[src/rtl/md_pkg.sv]
// Shared types and constants for the md_ram_arbiter RAM-sharing block.
package md_pkg;

    localparam int ARB_FIXED = 0;
    localparam int ARB_RR    = 1;

    typedef enum logic [1:0] {
        IDLE,
        ACCESS,
        WAIT,
        DONE
    } md_arb_state_t;

    function automatic int md_be_width(input int dw);
        return dw / 8;
    endfunction

endpackage

[src/rtl/md_rr_pick.sv]
// Combinational request picker: fixed-priority from index 0, or round-robin
// starting at a given index; returns a one-hot grant and its binary index.
module md_rr_pick
    import md_pkg::*;
#(
    parameter int CHANNELS = 2,
    localparam int IW = (CHANNELS > 1) ? $clog2(CHANNELS) : 1
) (
    input  logic [CHANNELS-1:0] req,
    input  logic [IW-1:0]       start,
    input  logic                mode_rr,
    output logic [CHANNELS-1:0] grant,
    output logic [IW-1:0]       grant_idx
);

    logic          found;
    logic [IW-1:0] cand;

    always_comb begin
        grant     = '0;
        grant_idx = '0;
        found     = 1'b0;
        cand      = '0;
        for (int i = 0; i < CHANNELS; i++) begin
            cand = mode_rr ? IW'((int'(start) + i) % CHANNELS) : IW'(i);
            if (!found && req[cand]) begin
                found       = 1'b1;
                grant[cand] = 1'b1;
                grant_idx   = cand;
            end
        end
    end

endmodule

[src/rtl/md_ram_arbiter.sv]
// Time-shares one single-port synchronous RAM between several masters:
// one granted access per transfer, byte-lane writes, one-cycle ack pulse.
module md_ram_arbiter
    import md_pkg::*;
#(
    parameter int CHANNELS = 2,
    parameter int AW       = 15,
    parameter int DW       = 16,
    parameter int RD_LAT   = 1,
    parameter int MODE     = ARB_RR,
    localparam int BE      = md_be_width(DW),
    localparam int IW      = (CHANNELS > 1) ? $clog2(CHANNELS) : 1
) (
    input  logic                   MCLK,
    input  logic                   reset,
    input  logic [CHANNELS-1:0]    req,
    input  logic [CHANNELS-1:0]    we,
    input  logic [CHANNELS*AW-1:0] addr,
    input  logic [CHANNELS*DW-1:0] wdata,
    input  logic [CHANNELS*BE-1:0] be,
    output logic [CHANNELS-1:0]    ack,
    output logic [DW-1:0]          rdata,
    output logic [AW-1:0]          ram_addr,
    output logic [DW-1:0]          ram_data,
    output logic [BE-1:0]          ram_byteena,
    output logic                   ram_wren,
    input  logic [DW-1:0]          ram_q
);

    md_arb_state_t state_q, state_d;

    logic [CHANNELS-1:0] grant_q, grant_d, ack_q, ack_d, pick_grant;
    logic [IW-1:0]       last_q, last_d, pick_idx, start;
    logic                we_q, we_d;
    logic [1:0]          cnt_q, cnt_d;
    logic [DW-1:0]       rdata_q, rdata_d;
    logic [AW-1:0]       ram_addr_q, ram_addr_d;
    logic [DW-1:0]       ram_data_q, ram_data_d;
    logic [BE-1:0]       ram_be_q, ram_be_d, pick_be;
    logic                ram_wren_q, ram_wren_d;

    assign start   = IW'((int'(last_q) + 1) % CHANNELS);
    assign pick_be = be[int'(pick_idx)*BE +: BE];

    md_rr_pick #(.CHANNELS(CHANNELS)) u_pick (
        .req       (req),
        .start     (start),
        .mode_rr   (1'(MODE == ARB_RR)),
        .grant     (pick_grant),
        .grant_idx (pick_idx)
    );

    // The RAM port registers double as the request latches. IDLE ignores req
    // while ack is high, since the requester only updates req on that edge.
    always_comb begin
        state_d    = state_q;
        grant_d    = grant_q;
        last_d     = last_q;
        we_d       = we_q;
        cnt_d      = cnt_q;
        ack_d      = '0;
        rdata_d    = rdata_q;
        ram_addr_d = ram_addr_q;
        ram_data_d = ram_data_q;
        ram_be_d   = ram_be_q;
        ram_wren_d = 1'b0;
        case (state_q)
            IDLE: begin
                if ((|req) && (ack_q == '0)) begin
                    state_d    = ACCESS;
                    grant_d    = pick_grant;
                    last_d     = pick_idx;
                    we_d       = we[pick_idx];
                    ram_addr_d = addr[int'(pick_idx)*AW +: AW];
                    ram_data_d = wdata[int'(pick_idx)*DW +: DW];
                    ram_be_d   = pick_be;
                    ram_wren_d = we[pick_idx] & (|pick_be);
                end
            end
            ACCESS: begin
                state_d = (RD_LAT == 1) ? DONE : WAIT;
                cnt_d   = (RD_LAT > 1) ? 2'(RD_LAT - 2) : 2'd0;
            end
            WAIT: begin
                if (cnt_q == 2'd0) begin
                    state_d = DONE;
                end else begin
                    cnt_d = cnt_q - 2'd1;
                end
            end
            DONE: begin
                state_d = IDLE;
                ack_d   = grant_q;
                if (!we_q) begin
                    rdata_d = ram_q;
                end
            end
            default: state_d = IDLE;
        endcase
    end

    always_ff @(posedge MCLK) begin
        if (reset) begin
            state_q    <= IDLE;
            grant_q    <= '0;
            last_q     <= IW'(CHANNELS - 1);
            we_q       <= 1'b0;
            cnt_q      <= 2'd0;
            ack_q      <= '0;
            rdata_q    <= '0;
            ram_addr_q <= '0;
            ram_data_q <= '0;
            ram_be_q   <= '0;
            ram_wren_q <= 1'b0;
        end else begin
            state_q    <= state_d;
            grant_q    <= grant_d;
            last_q     <= last_d;
            we_q       <= we_d;
            cnt_q      <= cnt_d;
            ack_q      <= ack_d;
            rdata_q    <= rdata_d;
            ram_addr_q <= ram_addr_d;
            ram_data_q <= ram_data_d;
            ram_be_q   <= ram_be_d;
            ram_wren_q <= ram_wren_d;
        end
    end

    assign ack         = ack_q;
    assign rdata       = rdata_q;
    assign ram_addr    = ram_addr_q;
    assign ram_data    = ram_data_q;
    assign ram_byteena = ram_be_q;
    assign ram_wren    = ram_wren_q;

endmodule

[config.mk]
export PLATFORM = asap7
export DESIGN_NAME = md_ram_arbiter
export DESIGN_NICKNAME = d
export VERILOG_FILES = /design/src/rtl/md_pkg.sv /design/src/rtl/md_rr_pick.sv /design/src/rtl/md_ram_arbiter.sv
export SDC_FILE = /design/constraint.sdc
export NUM_CORES = 1
export LEC_CHECK = 0
export BUFFER_PORTS_ARGS = -buffer_cell BUFx3_ASAP7_75t_R
export CORE_MARGIN = 2
export CORE_UTILIZATION = 32
export CORNER = TC
export DETAILED_ROUTE_END_ITERATION = 12
export SYNTH_ARGS = -nofsm -noshare
export SYNTH_HDL_FRONTEND = slang
export SYNTH_SLANG_ARGS = --single-unit
[constraint.sdc]
# times in ps, capacitances in fF
create_clock -name MCLK -period 310 [get_ports MCLK]
set_input_delay 62 -clock MCLK [delete_from_list [all_inputs] [get_ports MCLK]]
set_output_delay 62 -clock MCLK [all_outputs]
set_load 2 [all_outputs]
# Word level (Yosys, flattened, before mapping)
# Cells that the tools add are included.
# word_totals
register_bits	60
in_bits	88
output_inout_bits	52
wordCells	72
# classes
n_bitwise	6
n_mul	1
shifts	3
n_addsub	3
n_mux	20
n_eq_ne	6
magnitude_cmp	5
n_reduce_logical	17
# op_table
operator	n
$shiftx A32 B6 Y16	1
$shiftx A30 B6 Y15	1
$mux W1	11
$mux W2	5
$pmux W2 S4	1
$reduce_and A2 Y1	4
$logic_not A2 Y1	3
$lt A1 B2 Y1 const B	3
$ne A2 B2 Y1 const B	3
$reduce_or A2 Y1	3
$mul A1 B4 Y5 const B	1
$eq A2 B2 Y1 const B	2
$logic_and A1 B1 Y1	4
$not A1 Y1	4
$pmux W2 S2	1
$shiftx A4 B3 Y2	1
$reduce_or A3 Y1	1
$add A1 B1 Y1 const B	2
$demux W1 S1	2
$eq A2 B1 Y1 const B	1
$ge A1 B1 Y1 const B	2
$or A2 B2 Y2	1
$reduce_bool A2 Y1	1
$sub A2 B1 Y2 const B	1
other kinds (2)	2

# Depth between registers and ports, before layout
# Gate-level depths: netlist of the first run.
# depth
ltp_word	10
ltp_mapped	6
ltp_nobuf	4

# Cells and area by module
# From an unflattened synthesis of the first run, not the netlist that was laid out.
# hier_totals
cells_unflattened	355
area_unflattened_um2	42.909
# by_module_without_submodules
mod	cells_per_inst	n_inst	area_per_inst_um2	seq_area_each_um2
md_ram_arbiter	350	1	42.428	17.496
md_rr_pick	5	1	0.481	0.000

# Least setup slack after synthesis of the first run
# No wires, ideal clock.
# synth_path
path_kind	input-to-reg
from	input req[0]
to	register ram_be_q[0], in the netlist ram_byteena[0]
setup_ps	17.6
arrival_time_ps	205.6
path_buffers	2
cell_stages	6
slack_ps	86.8
required_ps	292.4
cell_sequence	OA211x2 -> AND3x1 -> BUFx6f -> BUFx6f -> OA21x2 -> OA21x2
# synth_via
elab_chain_cells	7
word_cells_on_any_way	13
cone_classes	shift: 1; mux: 7; reduce/logical: 5
# synth_lines
element	line	source
start, declared	md_ram_arbiter.sv:16	input logic [CHANNELS-1:0] req,
$mux W1 (not written as such) (2 in series)	md_rr_pick.sv:26	if (!found && req[cand]) begin
$mux W1	md_rr_pick.sv:26	
$logic_not A1 Y1	md_rr_pick.sv:26	
$logic_and A1 B1 Y1	md_rr_pick.sv:26	
$mux W1	md_rr_pick.sv:26	
$shiftx A4 B3 Y2	md_ram_arbiter.sv:43	assign pick_be = be[int'(pick_idx)*BE +: BE];
end signal, assigned	md_ram_arbiter.sv:125	ram_be_q <= ram_be_d;
end, declared	md_ram_arbiter.sv:39	logic [BE-1:0] ram_be_q, ram_be_d, pick_be;
# Parallel ways exist; a longest one is shown, timed or not. The select of a mux whose other input is x is not followed.
# A chain may end at the register's enable or synchronous reset.

# Worst setup path in the final report of the first run
# layout_path
from	register state_q[1]
to	register ram_wren_q, in the netlist ram_wren
# layout_via
elab_chain_cells	3
# layout_lines
element	line	source
start, declared	md_ram_arbiter.sv:30	md_arb_state_t state_q, state_d;
start signal, assigned	md_ram_arbiter.sv:116	state_q <= state_d;
$logic_not A2 Y1	md_ram_arbiter.sv:67	case (state_q)
$not A1 Y1 (no line)	-	
$reduce_or A3 Y1 (no line)	-	
end signal, assigned	md_ram_arbiter.sv:126	ram_wren_q <= ram_wren_d;
end, declared	md_ram_arbiter.sv:40	logic ram_wren_q, ram_wren_d;
# Every way passes these cells.

==> results.tsv, run 1 <==
metric	value	unit
status	completed	
Starting Density	33.1	%
post-synth net total	429	
global-route wire length before repair	1.71	mm
Tightest Pin Transition	116	ps
Total GRT Usage	5.86	%
Die Y	15.4	um
CP max stage delay	86	ps
synth unique cells	18	
Tot Pwr	0.655	mW
DR DRC count	0	
crit path time final	247	ps
final slew viol count	0	
Synth area leader	DFFHQNx1	
Yosys reg bits	60	
Die X	15.4	um
CP startpoint	state_q[1]	
pre-CTS WS	52.9	ps
Non-Filler Instances	559	
H-tree levels	3	
max_cap viols	0	
Rows	41	
placer's final routability congestion estimate	0.528	
worst vdd ir	4.61	mV
later-pin clock latency in the skew report	60	ps
WL M2	453	um
DR WL M4	230	um
endpoints failing setup	0	
Via density	5.92	
area grow syn2layout	36.1	%
via count	3311	
synth top area cells	DFFHQNx1 (42%), OA21x2 (18%), AO21x1 (7.6%)	
Synthesis Warnings	1	
Clock Skews	3.37	ps
clock buffer depth	2	
post-synthesis sequential area ratio	42.3	%
worst hold path type	in2reg	
most instantiated library cell after synthesis	OA21x2	
ant diodes	0	
IO buf count	139	
largest net degree at the start of global routing	39	
post-synth top area share	42.3	%
Cell Pwr Density	11600	nW/um2
worst-case reg-to-reg path depth	4	
First DRT Iteration DRCs	85	
hold path depth	2	
Reg clk slew, reported paths	20	ps
commonest register cell after synthesis	DFFHQNx1	
setup TNS	0	ps
Antenna Violating Nets Remaining	0	
hold_buf cts	0	
final wirelength	1.15	mm
CTS Buf Count	9	
slowest CP cell	DFFHQNx1	
final period utilization	79.6	%
WP data required	358	ps
Critical R2R Capture	ram_wren	
Layout Utilization	45.1	%
post-synthesis cell area	41.4	um2
CP startpoint kind	register	
RSZ-0062 raised after global routing	no	
routed len/inst	2.06	um
Buf/Inv on CP	1	
CP endpoint	ram_wren	
# IOs	140	
vias in the first global route	3141	
post-CTS resize count	0	
register-to-register path setup slack	63	ps
setup ws final	63.1	ps
fin area	56.3	um2
critical path, cell by cell	AND3x1 > BUFx6f > AND2x2 > OA211x2	
HPWL after DPL	878	um
Initial DRT Pass Iterations	2	
CP Max Fanout	38	
kind of critical path	reg2reg	
die area	236	um2
Post-synth ARST share	0	%
Max Fclk	4.05	GHz
number of clock sinks	60	
Setup crit end kind	register	
Synth Instances	341	
gr ovfl total	0	
Placed Cells	545	
P_leak	55.4	nW
share of cells above drive strength 1	60.6	%
Cell Area, Placed	54.6	um2
hold_ws	14.4	ps
CTS root buf	BUFx4	
nets@finish	562	
RR Startpoint	state_q[1]	
Post-Syn Area per Cell	0.121	um2
Synth top cells by count	OA21x2 (72), DFFHQNx1 (60), INVx1 (59)	
final hold vios	0	
Max transition margin	63.6	%
Post-CTS Setup Repair Bufs	0	
data arrival time of the worst path	295	ps
CP delay by family, top	flip-flops	
M3 Wirelength	387	um
Core ar.	125	um2
TritonCTS clock tree	built	
Levels on crit path	4	
where the power goes:
group	leakage [nW]	total [mW]	internal, mW	switching [mW]
Clock	2.20	0.180	0.101	0.0787
Sequential	13.5	0.278	0.266	0.0116
Combinational	39.7	0.197	0.113	0.0835
sequential cells by signal (all words and copies together) (netlist names):
name,count
ram_data,16
grant_q,2
last_q,1
ack,2
ram_byteena,2
state_q,2
cnt_q,2
ram_addr,15
ram_wren,1
we_q,1
rdata,16
cells in the final DEF, fill, tap and decap left out, drive strengths merged:
cell	n
NAND2	17
NAND3	1
AND2	35
AOI211	1
BUF	160
AO21	36
OR4	1
DFFHQN	60
INV	59
NOR2	4
OAI21	1
AOI21	1
AND3	2
OA21	72
OA211	22
OR3	5
how the worst min path moves through the flow:
stage / slack [ps] / to / from
6_report: 14 / cnt_q[0] / reset
4_1_cts: 13 / cnt_q[0] / reset
2_1_floorplan: 55 / ack[1] / grant_q[1]
3_3_place_gp: 56 / ack[1] / grant_q[1]
5_1_grt: 11 / cnt_q[0] / reset
3_5_place_dp: 56 / ack[0] / grant_q[0]
metal layers:
metal	global-route usage [%]	up-vias	part of all wire, %
M7	0	-	0
M6	0	0	0
M5	2.50	0	7.0
M4	6.55	57	20
M3	8.41	215	34
M2	12.1	1666	39
M1	-	1373	-
worst reg2reg max path, delay by kind of cell, from the launching register on:
kind            cells  stage delay, ps
buf+inv             1              28
flops               1              86
compound gates      1              26
simple gates        2              95
kinds of logic (layout without fill, tap and decap cells):
family | Yosys count | after routing | share of synthesized area [%]
AO/OA/AOI/OAI | 133 | 133 | 32.6
buffers and inverters | 83 | 219 | 11.2
AND/OR/NAND/NOR | 65 | 65 | 14.0
flip-flops | 60 | 60 | 42.3
final cells by class:
class / instances / area [um2]
clock buffers: 14 / 1.72
flip-flops and latches: 60 / 17.5
repair buffers: 146 / 12.9
multi-input cells: 198 / 19.2
fillers: 676 / 68.6
inverters: 59 / 2.58
well taps: 82 / 2.39
No activity file was read; power rests on OpenSTA's default activity.
==> run 2: changes to the inputs <==
Clock period 310 ps to 200 ps, I/O delays scaled along.
==> run 2 against run 1 <==
- the run now ends with setup timing unresolved
- total power grew 59%
- clock skew is essentially flat
- sequential share of layout area shrank 1.7 points
- critical endpoint unchanged
- cell count grew 4.7%
- final area grew 5.8%
==> results.tsv, run 2 (synthesis gave the netlist of run 1 again) <==
metric	value	unit
status	finished with violations	
failing checks	setup timing	
kind of critical path	reg2reg	
Reg clk slew, reported paths	22	ps
final slew viol count	0	
Tightest Pin Transition	50.2	ps
Crit path top cell by count	OA211x2	
most common cell after layout, fill and taps aside	BUFx3	
Placed Cells	560	
endpoints failing setup	39	
Cell Pwr Density	17400	nW/um2
hold path depth	2	
WP data required	256	ps
H-tree levels	3	
CP delay by family, top	compound AO/OA/AOI/OAI gates	
placer's final routability congestion estimate	0.553	
TritonCTS clock tree	built	
First DRT Iteration DRCs	107	
routed len/inst	2.05	um
Core ar.	125	um2
CTS Buf Count	9	
HPWL after DPL	932	um
CP Max Fanout	6	
final wirelength	1.20	mm
Die X	15.4	um
clock buffer depth	2	
area grow syn2layout	44.0	%
crit path time final	220	ps
Setup crit end kind	register	
worst-case reg-to-reg path depth	5	
hold_buf cts	0	
# fillers	676	
IO buf count	139	
share of cells above drive strength 1	63.6	%
CP startpoint kind	register	
Die Y	15.4	um
worst hold path type	in2reg	
CP max stage delay	54	ps
Non-Filler Instances	585	
RSZ-0062 raised after global routing	yes	
nets@finish	587	
global-route wire length before repair	1.76	mm
setup ws final	-20.2	ps
worst vdd ir	9.47	mV
Max transition margin	84.3	%
Antenna Violating Nets Remaining	0	
Buf/Inv on CP	1	
most frequent cells in the layout	BUFx3 (155), OA21x2 (72), DFFHQNx1 (60)	
critical path, cell by cell	OA211x2 > AND3x4 > BUFx12f > AND2x4 > OA211x2	
Max Fclk	4.54	GHz
later-pin clock latency in the skew report	61	ps
die area	236	um2
Starting Density	33.1	%
Rows	41	
setup TNS	-606	ps
Clock Skews	3.39	ps
Via density	5.95	
CTS root buf	BUFx4	
number of clock sinks	60	
via count	3482	
max_cap viols	0	
Levels on crit path	5	
final hold vios	0	
ant diodes	0	
largest net degree at the start of global routing	27	
final period utilization	110	%
vias in the first global route	3197	
DR DRC count	0	
gr ovfl total	0	
P_leak	61.1	nW
Initial DRT Pass Iterations	4	
slowest CP cell	DFFHQNx1	
# IOs	140	
data arrival time of the worst path	276	ps
Total GRT Usage	6.02	%
==> run 2: final timing paths <==
path	slack, ps	from	endpoint
setup / recovery	-20	ack[0]	ram_wren
hold / removal	7	ram_q[12]	rdata[12]
setup reg to reg	-20	ack[0]	ram_wren
hold reg to reg	55	grant_q[0]	ack[0]
==> run 2: power by group <==
| part | total, mW | internal, mW | switching [mW] |
|---|---|---|---|
| combinational | 0.341 | 0.201 | 0.140 |
| sequential | 0.428 | 0.412 | 0.0157 |
| clock | 0.269 | 0.137 | 0.132 |
| total | 1.04 | 0.750 | 0.288 |
==> run 2: timing repair <==
| item | CTS | global route |
|---|---|---|
| resized for setup | 10 | 4 |
| pin swaps | 0 | 2 |
| setup buffers | 0 | 7 |
| setup endpoints to repair | 40 | 47 |
| cloned | 1 | 2 |
==> run 2: layout make-up <==
cell class	count	area, um2	share of cell area [%]
clock inverter	3	0.219	0.367
clock buffer	12	1.44	2.42
tap	82	2.39	4.01
timing repair buffer	171	16.0	26.8
sequential	60	17.5	29.4
inverter	59	2.62	4.40
multi-input combinational	198	19.4	32.6
==> run 2: layer usage <==
metal | GRT usage (%) | share of wire [%] | wire [um] | vias to the layer above
M6 | 0 | 0 | 0 | 0
M3 | 9.05 | 37 | 442 | 248
M5 | 2.73 | 7.0 | 84 | 0
M2 | 13.2 | 39 | 471 | 1747
M1 | - | - | - | 1424
M4 | 5.23 | 17 | 201 | 63
M7 | 0 | 0 | 0 | -
==> run 2: through the flow <==
step / setup slack (ps) / cell area [um2] / util [%] / power, mW / hold slack [ps]
after floorplan: -17.0 / 41.7 / - / 0.657 / 54.6
after global placement: -21.5 / 56.5 / 45.2 / 0.768 / 58.0
after detailed placement: -24.1 / 56.5 / 45.2 / 0.769 / 56.6
after CTS: -18.0 / 58.6 / 46.9 / 1.03 / 5.25
after global routing: -25.5 / 59.6 / 47.7 / 1.07 / 3.00
final: -20.2 / 59.6 / 47.7 / 1.04 / 7.30
==> run 3: changes to the inputs <==
Settings changed: BUFFER_PORTS_ARGS -buffer_cell BUFx3_ASAP7_75t_R to -buffer_cell BUFx2_ASAP7_75t_R.
==> run 3 against run 2 <==
- the run still ends with setup timing unresolved
- routed wire length grew 1.6%
- utilization shrank 0.82 points
- worst hold slack is essentially flat
- first-iteration DRC count shrank 21%
- clock-buffer cell count shrank 2
- maximum frequency shrank 0.63%
- critical path depth is the same
- worst setup slack lost 1.4 ps
- critical path type unchanged
- critical endpoint is now ram_data[3]
- largest cell class unchanged
- largest power group unchanged
==> results.tsv, run 3 (synthesis gave the netlist of run 1 again) <==
metric	value	unit
status	finished with violations	
failing checks	setup timing	
WL M2	496	um
final wirelength	1.22	mm
Via density	5.92	
largest net degree at the start of global routing	27	
# IOs	140	
Non-Filler Instances	595	
Layout Utilization	46.9	%
Tightest Pin Transition	48.2	ps
final slew viol count	0	
IO buf count	139	
Initial DRT Pass Iterations	4	
crit path time final	222	ps
P_leak	57.3	nW
setup ws final	-21.6	ps
via count	3520	
RSZ-0062 raised after global routing	yes	
clock buffer depth	2	
Die Y	15.4	um
Reg clk slew, reported paths	23	ps
Setup crit end kind	register	
later-pin clock latency in the skew report	62	ps
Antenna Violating Nets Remaining	0	
Core ar.	125	um2
most common cell after layout, fill and taps aside	BUFx2	
global-route wire length before repair	1.71	mm
Max transition margin	84.9	%
CP Max Fanout	16	
Starting Density	33.1	%
Placed Cells	561	
CP startpoint kind	register	
final period utilization	111	%
DR DRC count	0	
Max Fclk	4.51	GHz
worst hold path type	in2reg	
gr ovfl total	0	
# fillers	676	
Die X	15.4	um
area grow syn2layout	41.5	%
Tot Pwr	1.00	mW
final hold vios	0	
HPWL after DPL	917	um
Total GRT Usage	5.82	%
share of cells above drive strength 1	64.7	%
most frequent cells in the layout	BUFx2 (132), OA21x2 (72), DFFHQNx1 (59)	
max_cap viols	0	
routed len/inst	2.05	um
Clock Skews	4.65	ps
number of clock sinks	60	
First DRT Iteration DRCs	85	
M3 Wirelength	454	um
hold_buf cts	0	
worst vdd ir	8.12	mV
nets@finish	596	
kind of critical path	reg2reg	
H-tree levels	3	
vias in the first global route	3241	
die area	236	um2
DR WL M4	184	um
Cell Pwr Density	17100	nW/um2
Rows	41	
ant diodes	0	
WP data required	249	ps
CTS Buf Count	9	
data arrival time of the worst path	271	ps
placer's final routability congestion estimate	0.551	
CTS root buf	BUFx4	
TritonCTS clock tree	built	
endpoints failing setup	56	
-- run 3: through the flow --
| step | setup WS, ps | instance area, um2 | setup TNS, ps | hold slack [ps] |
|---|---|---|---|---|
| 6_report | -21.6 | 58.6 | -729 | 7.31 |
| 5_1_grt | -26.5 | 58.6 | -1048 | 2.17 |
| 4_1_cts | -19.1 | 56.3 | -637 | 5.68 |
| 3_5_place_dp | -24.0 | 54.5 | -779 | 56.8 |
| 3_3_place_gp | -23.5 | 54.5 | -767 | 57.5 |
| 2_1_floorplan | -17.0 | 41.7 | -476 | 54.6 |
-- run 3: critical path, stage by stage, from the launching register on --
cell	delay, ps
DFFHQNx1	56
OA211x2	40
AND3x4	38
BUFx6f	26
OA21x2	25
OA21x2	21
-- run 3: power by group --
part	leakage [nW]	switching [mW]	internal [mW]	total, mW
logic	42.0	0.143	0.188	0.331
clock network	1.72	0.142	0.103	0.245
registers	13.5	0.0155	0.412	0.427
-- run 3: per-layer routing --
metal	part of all wire, %	vias up	global-route usage [%]
M7	0	-	0
M4	15	69	4.64
M2	41	1777	12.8
M3	37	232	8.86
M5	6.8	0	2.91
M1	-	1442	-
M6	0	0	0
-- run 3: final cells by class --
type	instances	area (um2)	share of cell area [%]
Timing Repair Buffer	180	14.9	25.4
Multi-Input combinational cell	198	19.7	33.6
Inverter	59	2.61	4.46
Clock inverter	6	0.467	0.797
Clock buffer	10	1.04	1.77
Tap cell	82	2.39	4.08
Sequential cell	60	17.5	29.9
-- run 3: timing repair --
item	4_1_cts	5_1_grt
pin swaps	0	6
setup buffers	0	11
setup endpoints to repair	39	72
gates cloned	1	6
resized for setup	9	23
-- run 3: path summary, 6_finish.rpt --
check	start	end	slack [ps]	cells past startpoint
min reg2reg	grant_q[0]	ack[0]	54	1
max reg2reg	ack[0]	ram_data[3]	-22	5
min	ram_q[11]	rdata[11]	7	2
max	ack[0]	ram_data[3]	-22	5
